### src/rtl/sseg_scan_ctrl.sv
// sseg_scan_ctrl: digit-scan prescaler and frame-aligned shadow update for the
// 4-digit time-multiplexed seven-segment decode path.
//
// state    | meaning
// ST_EMPTY | no update pending, write port ready
// ST_FULL  | update captured, waiting for a frame boundary (or en low) to apply
module sseg_scan_ctrl #(
    parameter int REFRESH_DIV = 100000
) (
    input  logic        clk,
    input  logic        rst,
    input  logic        en,
    input  logic [15:0] wr_data,
    input  logic        wr_hex_dec,
    input  logic        wr_sign,
    input  logic        wr_valid,
    output logic        wr_ready,
    output logic [15:0] data,
    output logic        hex_dec,
    output logic        sign,
    output logic [1:0]  digit_sel,
    output logic        frame_tick
);

    localparam int            CW      = (REFRESH_DIV > 1) ? $clog2(REFRESH_DIV) : 1;
    localparam logic [CW-1:0] CNT_MAX = CW'(REFRESH_DIV - 1);
    localparam logic [0:0]    ST_EMPTY = 1'b0;
    localparam logic [0:0]    ST_FULL  = 1'b1;

    logic [CW-1:0] cnt_q, cnt_d;
    logic [1:0]    digit_q, digit_d;
    logic          tick_q, tick_d;
    logic [0:0]    state_q, state_d;
    logic [15:0]   pend_data_q, pend_data_d;
    logic          pend_hex_q, pend_hex_d;
    logic          pend_sign_q, pend_sign_d;
    logic [15:0]   data_q, data_d;
    logic          hex_q, hex_d;
    logic          sign_q, sign_d;

    logic step;
    logic boundary;
    logic accept;
    logic apply;

    assign step     = en && (cnt_q == CNT_MAX);
    assign boundary = step && (digit_q == 2'd3);
    assign accept   = wr_valid && (state_q == ST_EMPTY);
    // With the scan frozen no frame is in progress, so the update may land at once.
    assign apply    = (state_q == ST_FULL) && (boundary || !en);

    always_comb begin
        cnt_d   = cnt_q;
        digit_d = digit_q;
        if (en) begin
            if (step) begin
                cnt_d   = '0;
                digit_d = digit_q + 2'd1;
            end else begin
                cnt_d = cnt_q + CW'(1);
            end
        end
        tick_d = boundary;
    end

    always_comb begin
        state_d     = state_q;
        pend_data_d = pend_data_q;
        pend_hex_d  = pend_hex_q;
        pend_sign_d = pend_sign_q;
        data_d      = data_q;
        hex_d       = hex_q;
        sign_d      = sign_q;
        case (state_q)
            ST_EMPTY: begin
                if (accept) begin
                    pend_data_d = wr_data;
                    pend_hex_d  = wr_hex_dec;
                    pend_sign_d = wr_sign;
                    state_d     = ST_FULL;
                end
            end
            ST_FULL: begin
                if (apply) begin
                    data_d  = pend_data_q;
                    hex_d   = pend_hex_q;
                    sign_d  = pend_sign_q;
                    state_d = ST_EMPTY;
                end
            end
            default: state_d = ST_EMPTY;
        endcase
    end

    always_ff @(posedge clk or posedge rst) begin
        if (rst) begin
            cnt_q       <= '0;
            digit_q     <= 2'd0;
            tick_q      <= 1'b0;
            state_q     <= ST_EMPTY;
            pend_data_q <= 16'h0000;
            pend_hex_q  <= 1'b1;
            pend_sign_q <= 1'b0;
            data_q      <= 16'h0000;
            hex_q       <= 1'b1;
            sign_q      <= 1'b0;
        end else begin
            cnt_q       <= cnt_d;
            digit_q     <= digit_d;
            tick_q      <= tick_d;
            state_q     <= state_d;
            pend_data_q <= pend_data_d;
            pend_hex_q  <= pend_hex_d;
            pend_sign_q <= pend_sign_d;
            data_q      <= data_d;
            hex_q       <= hex_d;
            sign_q      <= sign_d;
        end
    end

    assign wr_ready   = (state_q == ST_EMPTY);
    assign data       = data_q;
    assign hex_dec    = hex_q;
    assign sign       = sign_q;
    assign digit_sel  = digit_q;
    assign frame_tick = tick_q;

endmodule

### config.mk
export PLATFORM = asap7
export DESIGN_NAME = sseg_scan_ctrl
export DESIGN_NICKNAME = d
export VERILOG_FILES = /design/src/rtl/sseg_scan_ctrl.sv
export SDC_FILE = /design/constraint.sdc
export NUM_CORES = 1
export LEC_CHECK = 0
export ABC_AREA = 1
export BUFFER_PORTS_ARGS = -buffer_cell BUFx2_ASAP7_75t_R
export CAP_MARGIN = 10
export CORE_MARGIN = 2.5
export CORE_UTILIZATION = 50
export CORNER = TC
export CTS_BUF_LIST = BUFx8_ASAP7_75t_R
export CTS_CLUSTER_DIAMETER = 40
export DETAILED_ROUTE_END_ITERATION = 10
export PLACE_DENSITY = 0.78
export SLEW_MARGIN = 0
export SYNTH_ARGS = -nofsm -noshare
export SYNTH_HDL_FRONTEND = slang
export SYNTH_SLANG_ARGS = --single-unit
### constraint.sdc
# times in ps, capacitances in fF
create_clock -name clk -period 790 [get_ports clk]
set_input_delay 39.5 -clock clk [delete_from_list [all_inputs] [get_ports clk]]
set_output_delay 39.5 -clock clk [all_outputs]
set_load 2 [all_outputs]
==> summary by stage, run 1 <==
STA
Measured against its own limit, the worst slew margin works out to 0.227. Hold is met by 7.60 ps. The post-route setup TNS is 0 ps. The final-report hold violation count is 0.

The maximum clock frequency is 2890 MHz. Setup repair after global routing left no endpoint under its margin. For the final database, setup skew stands at 2.90 ps.

For the pin with the worst max-slew slack, the measured transition is 247 ps. The smallest clock period supported by the final layout is computed as 347 ps. The final max-slew violation count was 0. Setup violations remaining at the end of the flow were counted as 0.

In the finished design, the share of the clock period the worst path needs comes to 0.439.

Clock network
The clock reaches the later pin of the worst-skew pair after roughly 52 ps. The clock passes through at most 2 buffers. The TritonCTS clock tree is done. The cell at the root of the clock tree is BUFx8_ASAP7_75t_R. The clock tree synthesis step divided the H-tree into 3 levels. The number of buffers added to fix hold violations after cts is 0.

The total CTS buffers is 9. The number of instances resized during post-cts repair is 0. For this design, the sink count on the clock tree is 57. Clock-pin slew was measured on the worst setup and hold paths at roughly 15 ps.

Post-CTS timing repair inserted 0 buffers for setup.

Drt
After detailed routing, the number of remaining DRC violations is 0. The total iterations of the first detailed-routing run is 3. The detailed router finished its first iteration with 53 violations. The routed length per instance is 1.69 um. After detailed routing, the total wire length is 811 um. The via count normalized by instance count is 5.81.

The residual antenna-violating net count after detailed routing is 0. The total via count in the routed design is around 2800.

GRT
The most utilized layer in the global route result is M2. The via count of the first global-routing pass was 2759. For this run, the total global-route usage over all layers was measured as 0.0487. Entering global routing, the biggest net connects a little under 60 pins. The M4 routing resource usage after global routing is 0.0161. The global-route wire length before repair is 1340 um.

For this run, global-route usage on M3 was measured as 0.0971. Summed over all layers, the global routing overflow is 0. For this run, global-route usage on M2 was measured as 0.100.

Critical path
By startpoint and endpoint, the worst setup path is classified as register to register. The worst register-to-register path ends at pend_data_q[15]. STA classifies the critical path endpoint as a register. The worst path arrival time is 392 ps. Traced cell by cell, the critical path runs through AND2x2 -> NOR2x1 -> AO21x1. The worst path buffer plus inverter count is 0. Grouping stages by cell kind, the critical path spends the most delay in flip-flops. The startpoint of the worst-slack reg-to-reg timing path is state_q.

The slowest stage of the critical path belongs to the cell DFFASRHQNx1_ASAP7_75t_R. The largest incremental delay on the critical path is between 150 and 200 ps. STA classifies the critical path startpoint as a register. The cell count of the worst reg-to-reg path is 3. The data required time at the worst endpoint is 835 ps. In this run the worst path has a maximum fanout of 37. In this run the register-to-register setup slack is 443 ps. The start point of the critical path is state_q.

Job
The max-cap violation count is 0.

Cells and area
In the layout the commonest cells are DFFASRHQNx1_ASAP7_75t_R, TIEHIx1_ASAP7_75t_R, INVx1_ASAP7_75t_R, BUFx2_ASAP7_75t_R, NOR2x1_ASAP7_75t_R. The antenna diode instance count is 0. The area growth from synthesis to layout is 18.6%. The number of nets in the finished design is around 430. The post-layout instance count excluding filler cells is 479. In the final layout, the share of cells above drive strength 1 is 0.243.

Floorplanning
The die extent in y is 14.6 um. For this configuration, the core starts out at a cell density of 0.527. 44 I/O pins were placed. The width of the die is 14.6 um. The number of placement rows is 34. The floorplan core area is 87.2 um2. The floorplan step defined a die boundary enclosing 213 um2.

Min path
The startpoint of the lowest-slack hold path is wr_sign. The endpoint of the worst hold-timing path is pend_sign_q. Along the worst hold path, the cell count comes to 2.

The path type of the worst min-delay path is input port to register.

Placement
Buffers placed on the I/O ports in this run total 43. The placed wire-length estimate is about 600 um. At the end of routability-driven placement, the weighted congestion stood at about 0.54. The post-placement cell count is approximately 460.

Power and ir drop
Of the total power, the clock network draws 0.271. Power spread over the standard cell area amounts to ~5500 nW/um2. The power after layout is 298 uW. For this design the total switching power over the nets is roughly 110 uW. The switching share of power is 0.353.

The share of total power dissipated in combinational logic is 0.327. The leakage power total is 0.0346 uW. IR analysis of the VDD net gives a maximum drop of around 1.6 mV. The internal power consumption is 192 uW.

The sequential share of power is 0.402.

Status
The run finished with clean final reports.

Synth
Sorting the synthesized cells by area gives the leading types as DFFASRHQNx1_ASAP7_75t_R, NOR2x1_ASAP7_75t_R, NAND3x1_ASAP7_75t_R, OAI21x1_ASAP7_75t_R, INVx1_ASAP7_75t_R. The share of the Yosys chip area taken by registers is 0.470. The synthesized area per cell is 0.150 um2.

The number of warnings reported in the yosys synthesis log is 1. The cell count after synthesis came out at 306. The netlist area before placement is 46.0 um2.

The share of synthesized area in the top cell type comes to 0.470. Synthesis inferred 57 register bits. The cell accounting for the most synthesized area is DFFASRHQNx1_ASAP7_75t_R. The count of different cell masters after synthesis is 27.
==> worst reg2reg max path, stage by stage, from the launching register on <==
cell	delay, ps
DFFASRHQNx1_ASAP7_75t_R	162
AND2x2_ASAP7_75t_R	111
NOR2x1_ASAP7_75t_R	40
AO21x1_ASAP7_75t_R	27
==> flip-flops by register name, indices dropped and copies added, names as in the netlist <==
register	cells
cnt_q	17
data	16
sign	1
pend_sign_q	1
hex_dec	1
digit_sel	2
state_q	1
pend_hex_q	1
frame_tick	1
pend_data_q	16
==> power by group through the flow <==
stage          logic (uW)  registers [uW]  clock network, uW
2_1_floorplan        85.3             116                  0
3_3_place_gp         96.3             121                  0
3_5_place_dp         98.3             121                  0
4_1_cts              98.6             120               81.4
5_1_grt               103             121               84.7
6_report             97.3             120               80.6
==> how the worst max path moves through the flow <==
stage | depth (start not counted) | to | slack [ps]
2_1_floorplan | 9 | data[0] | 520
3_3_place_gp | 6 | sign | 446
3_5_place_dp | 3 | pend_data_q[2] | 450
4_1_cts | 3 | pend_data_q[2] | 448
5_1_grt | 3 | pend_data_q[15] | 434
6_report | 3 | pend_data_q[15] | 443
==> cell usage after synthesis <==
| cell type | n |
|---|---|
| NAND2x1_ASAP7_75t_R | 23 |
| BUFx6f_ASAP7_75t_R | 3 |
| OR2x2_ASAP7_75t_R | 2 |
| INVx1_ASAP7_75t_R | 53 |
| NAND3x1_ASAP7_75t_R | 21 |
| NOR3x1_ASAP7_75t_R | 3 |
| INVx5_ASAP7_75t_R | 1 |
| BUFx3_ASAP7_75t_R | 3 |
| NAND2x2_ASAP7_75t_R | 10 |
| XNOR2x2_ASAP7_75t_R | 1 |
| OA21x2_ASAP7_75t_R | 3 |
| INVx2_ASAP7_75t_R | 1 |
| TIEHIx1_ASAP7_75t_R | 1 |
| NOR2x2_ASAP7_75t_R | 2 |
| AOI21x1_ASAP7_75t_R | 5 |
| OAI21x1_ASAP7_75t_R | 21 |
| AND2x2_ASAP7_75t_R | 8 |
| NOR2x1_ASAP7_75t_R | 40 |
| BUFx2_ASAP7_75t_R | 5 |
| AO21x1_ASAP7_75t_R | 20 |
| DFFASRHQNx1_ASAP7_75t_R | 57 |
| NAND3x2_ASAP7_75t_R | 3 |
| INVx3_ASAP7_75t_R | 1 |
| XOR2x2_ASAP7_75t_R | 8 |
| AND3x1_ASAP7_75t_R | 7 |
| BUFx12f_ASAP7_75t_R | 2 |
| OR3x1_ASAP7_75t_R | 2 |
==> area by class of cell <==
| cell class | count | area, um2 |
|---|---|---|
| multi-input cells | 179 | 20.2 |
| tie cells | 57 | 2.49 |
| fillers | 464 | 32.7 |
| flip-flops and latches | 57 | 21.6 |
| inverters | 56 | 2.57 |
| clock inverters | 5 | 0.277 |
| well taps | 68 | 1.98 |
| clock buffers | 11 | 1.92 |
| repair buffers | 46 | 3.51 |
==> stage by stage <==
step | setup slack [ps] | utilization | instance area, um2
3_3_place_gp | 446 | 0.598 | 52.1
5_1_grt | 434 | 0.625 | 54.5
3_5_place_dp | 450 | 0.600 | 52.3
6_report | 443 | 0.625 | 54.5
4_1_cts | 448 | 0.625 | 54.5
2_1_floorplan | 520 | - | 48.4
==> layer usage <==
metal,wire (um),vias to the layer above
M7,0,-
M6,0,0
M5,52,0
M4,57,37
M3,407,124
M2,294,1547
M1,-,1076
==> logic make-up after synthesis <==
logic type	after synthesis	synth area share
AO/OA/AOI/OAI	49	0.111
XOR/XNOR	9	0.0314
buffers and inverters	69	0.0901
flip-flops	57	0.470
other	1	0.000951
AND/OR/NAND/NOR	121	0.297
Power figures use the tool's default switching activity.
==> run 2, diff against run 1 <==
- clock period: 790 -> 330 ps (I/O delays scaled with it)
==> run 2 against run 1 <==
Highest routed layer unchanged; via count rose by 4.1%; combinational power rose to 2.5 times the previous value; utilization is 1.9 points higher; global-route usage hardly changed; non-clock buffer count grew 25; first-iteration DRC count is 15% lower; critical path depth grew 5.
==> summary by stage, run 2 (synthesis gave the netlist of run 1 again) <==
STA
The period utilization is 0.866. The post-route minimum period is 286 ps. For this run, the top clock speed supported by timing is roughly 3500 MHz. Measured against its own limit, the worst slew margin works out to 0.481.

The transition time at the pin with the least slew margin is 166 ps. The final max-slew violation count came to 0. The final-report hold violation count is 0. The post-route setup TNS is 0 ps. The number of setup violations in the final report is 0. Setup repair after global routing left no endpoint under its margin. For the final database, setup skew stands at around 2.4 ps.

Clock network
The cell at the root of the clock tree is BUFx8_ASAP7_75t_R. TritonCTS built the clock tree. The clock passes through at most 2 buffers.

The number of clock buffers added by TritonCTS is 9. At the later pin of the worst-skew pair, clock insertion delay measures 52 ps. The number of buffers added to fix hold violations after cts is 19. The number of instances resized during post-cts repair is 0. The number of sinks on the clock net is 57. The clock-pin slew of the registers on the worst-case setup and hold paths is about 14 ps.

The number of H-tree levels is 3. Post-CTS timing repair inserted 0 buffers for setup.

Drt
The wire length reported by the detailed router is 816 um. Detailed routing inserted a total of 2898 vias. The routed length per instance is 1.63 um. The violation count after the first detailed-routing iteration is 45. The pre-antenna-repair detailed-routing pass consisted of 4 iterations. After detailed routing, the number of vias per cell comes to 5.77.

After detailed routing, the number of remaining DRC violations is 0. The residual antenna-violating net count after detailed routing is 0.

Placement
The count of buffers added on input and output ports is 43. The placed cell area is 52.6 um2. The congestion estimate from routability-driven global placement came to 0.545. Once detailed placement completed, the half-perimeter wirelength came to around 610 um.

Cells and area
The antenna diode instance count is 0. The layout cell share with drive strength beyond 1 is 0.290. The number of flip-flops under the largest register name is 17. The number of inserted filler cells in the final layout is 474. The library cell used most frequently in the layout, excluding fill and tap cells, is BUFx2_ASAP7_75t_R. In the layout the commonest cells are BUFx2_ASAP7_75t_R, DFFASRHQNx1_ASAP7_75t_R, TIEHIx1_ASAP7_75t_R, INVx1_ASAP7_75t_R, NOR2x1_ASAP7_75t_R. The final layout contains 453 nets. The finished cells cover 56.2 um2. The area growth from synthesis to layout is 22.3%.

The register with the highest flop count is cnt_q.

Floorplanning
For this design the top-level I/O count stands at 44. The die is 14.6 um tall. The floorplan step defined a core boundary enclosing 87.2 um2. The initial core utilization is 0.527. The number of placement rows is 34. The width of the die is 14.6 um. The total die area is 213 um2.

Power and ir drop
The worst IR drop on VDD is just under 4 mV. The leakage power total is 0.0362 uW. In this run the power density over the cells is 12600 nW/um2. The power after layout is roughly 710 uW.

GRT
The via count of the first global-routing pass is 2699. The global route total overflow is 0. The first global-routing pass estimated 1320 um of wire.

Entering global routing, the biggest net connects 38 pins. Across every metal layer, demand over resource in global routing totals 0.0482.

Min path
The worst hold path belongs to the class input port to register.

Critical path
The critical path start-end classification is register to register. The maximum net fanout on the critical path is 18. The worst path arrival time is ~320 ps.

STA puts the critical path data required time at 363 ps. The kind of start point of the critical path is a register. STA classifies the critical path endpoint as a register.

Status
The run finished with clean final reports.

Job
The max-cap violation count is 0.
run 2: final timing paths:
path | endpoint | cells past startpoint | slack [ps] | start
max | data[1] | 8 | 44 | cnt_q[10]
min | pend_data_q[4] | 3 | 2 | wr_data[4]
max reg2reg | data[1] | 8 | 44 | cnt_q[10]
min reg2reg | data[8] | 3 | 66 | data[8]
max in group asynchronous | digit_sel[0] | 4 | 229 | rst
min in group asynchronous | pend_data_q[13] | 3 | 11 | rst
run 2: final cells by class:
cell class / instances / area (um2) / share of cell area
clock buffers: 10 / 1.75 / 0.0311
clock inverters: 4 / 0.248 / 0.00441
inverters: 56 / 2.57 / 0.0457
multi-input cells: 179 / 20.2 / 0.359
flip-flops and latches: 57 / 21.6 / 0.384
well taps: 68 / 1.98 / 0.0353
tie cells: 57 / 2.49 / 0.0444
repair buffers: 71 / 5.38 / 0.0957
run 2: power by group:
group / internal [uW] / switching (uW) / total, uW
Clock: 106 / 76.4 / 182
Combinational: 105 / 142 / 247
Sequential: 245 / 34.5 / 279
run 2: metal layers:
metal  wire length (um)  part of all wire  up-vias  global-route usage
M1                    -                 -     1124                   -
M2                  283              0.35     1564               0.102
M3                  420              0.51      173              0.0966
M4                   71             0.087       37              0.0180
M5                   41             0.050        0              0.0185
M6                    0                 0        0                   0
M7                    0                 0        -                   0
run 2: worst max-delay path, stage by stage, from the launching register on:
cell and delay (ps):
DFFASRHQNx1_ASAP7_75t_R 73, NOR2x1_ASAP7_75t_R 38, NAND2x1_ASAP7_75t_R 17, NOR2x1_ASAP7_75t_R 22, NAND3x2_ASAP7_75t_R 18, OAI21x1_ASAP7_75t_R 17
BUFx6f_ASAP7_75t_R 33, NAND3x1_ASAP7_75t_R 22, NAND2x2_ASAP7_75t_R 14
run 2: through the flow:
| step | instances | hold WS, ps | utilization | worst slack [ps] |
|---|---|---|---|---|
| after CTS | 499 | 0.989 | 0.642 | 49.8 |
| after global placement | 466 | 41.2 | 0.603 | 53.7 |
| final | 502 | 2.04 | 0.644 | 44.3 |
| after floorplan | 362 | 24.4 | - | 60.1 |
| after global routing | 502 | 0.199 | 0.644 | 31.8 |
| after detailed placement | 466 | 41.4 | 0.603 | 49.2 |
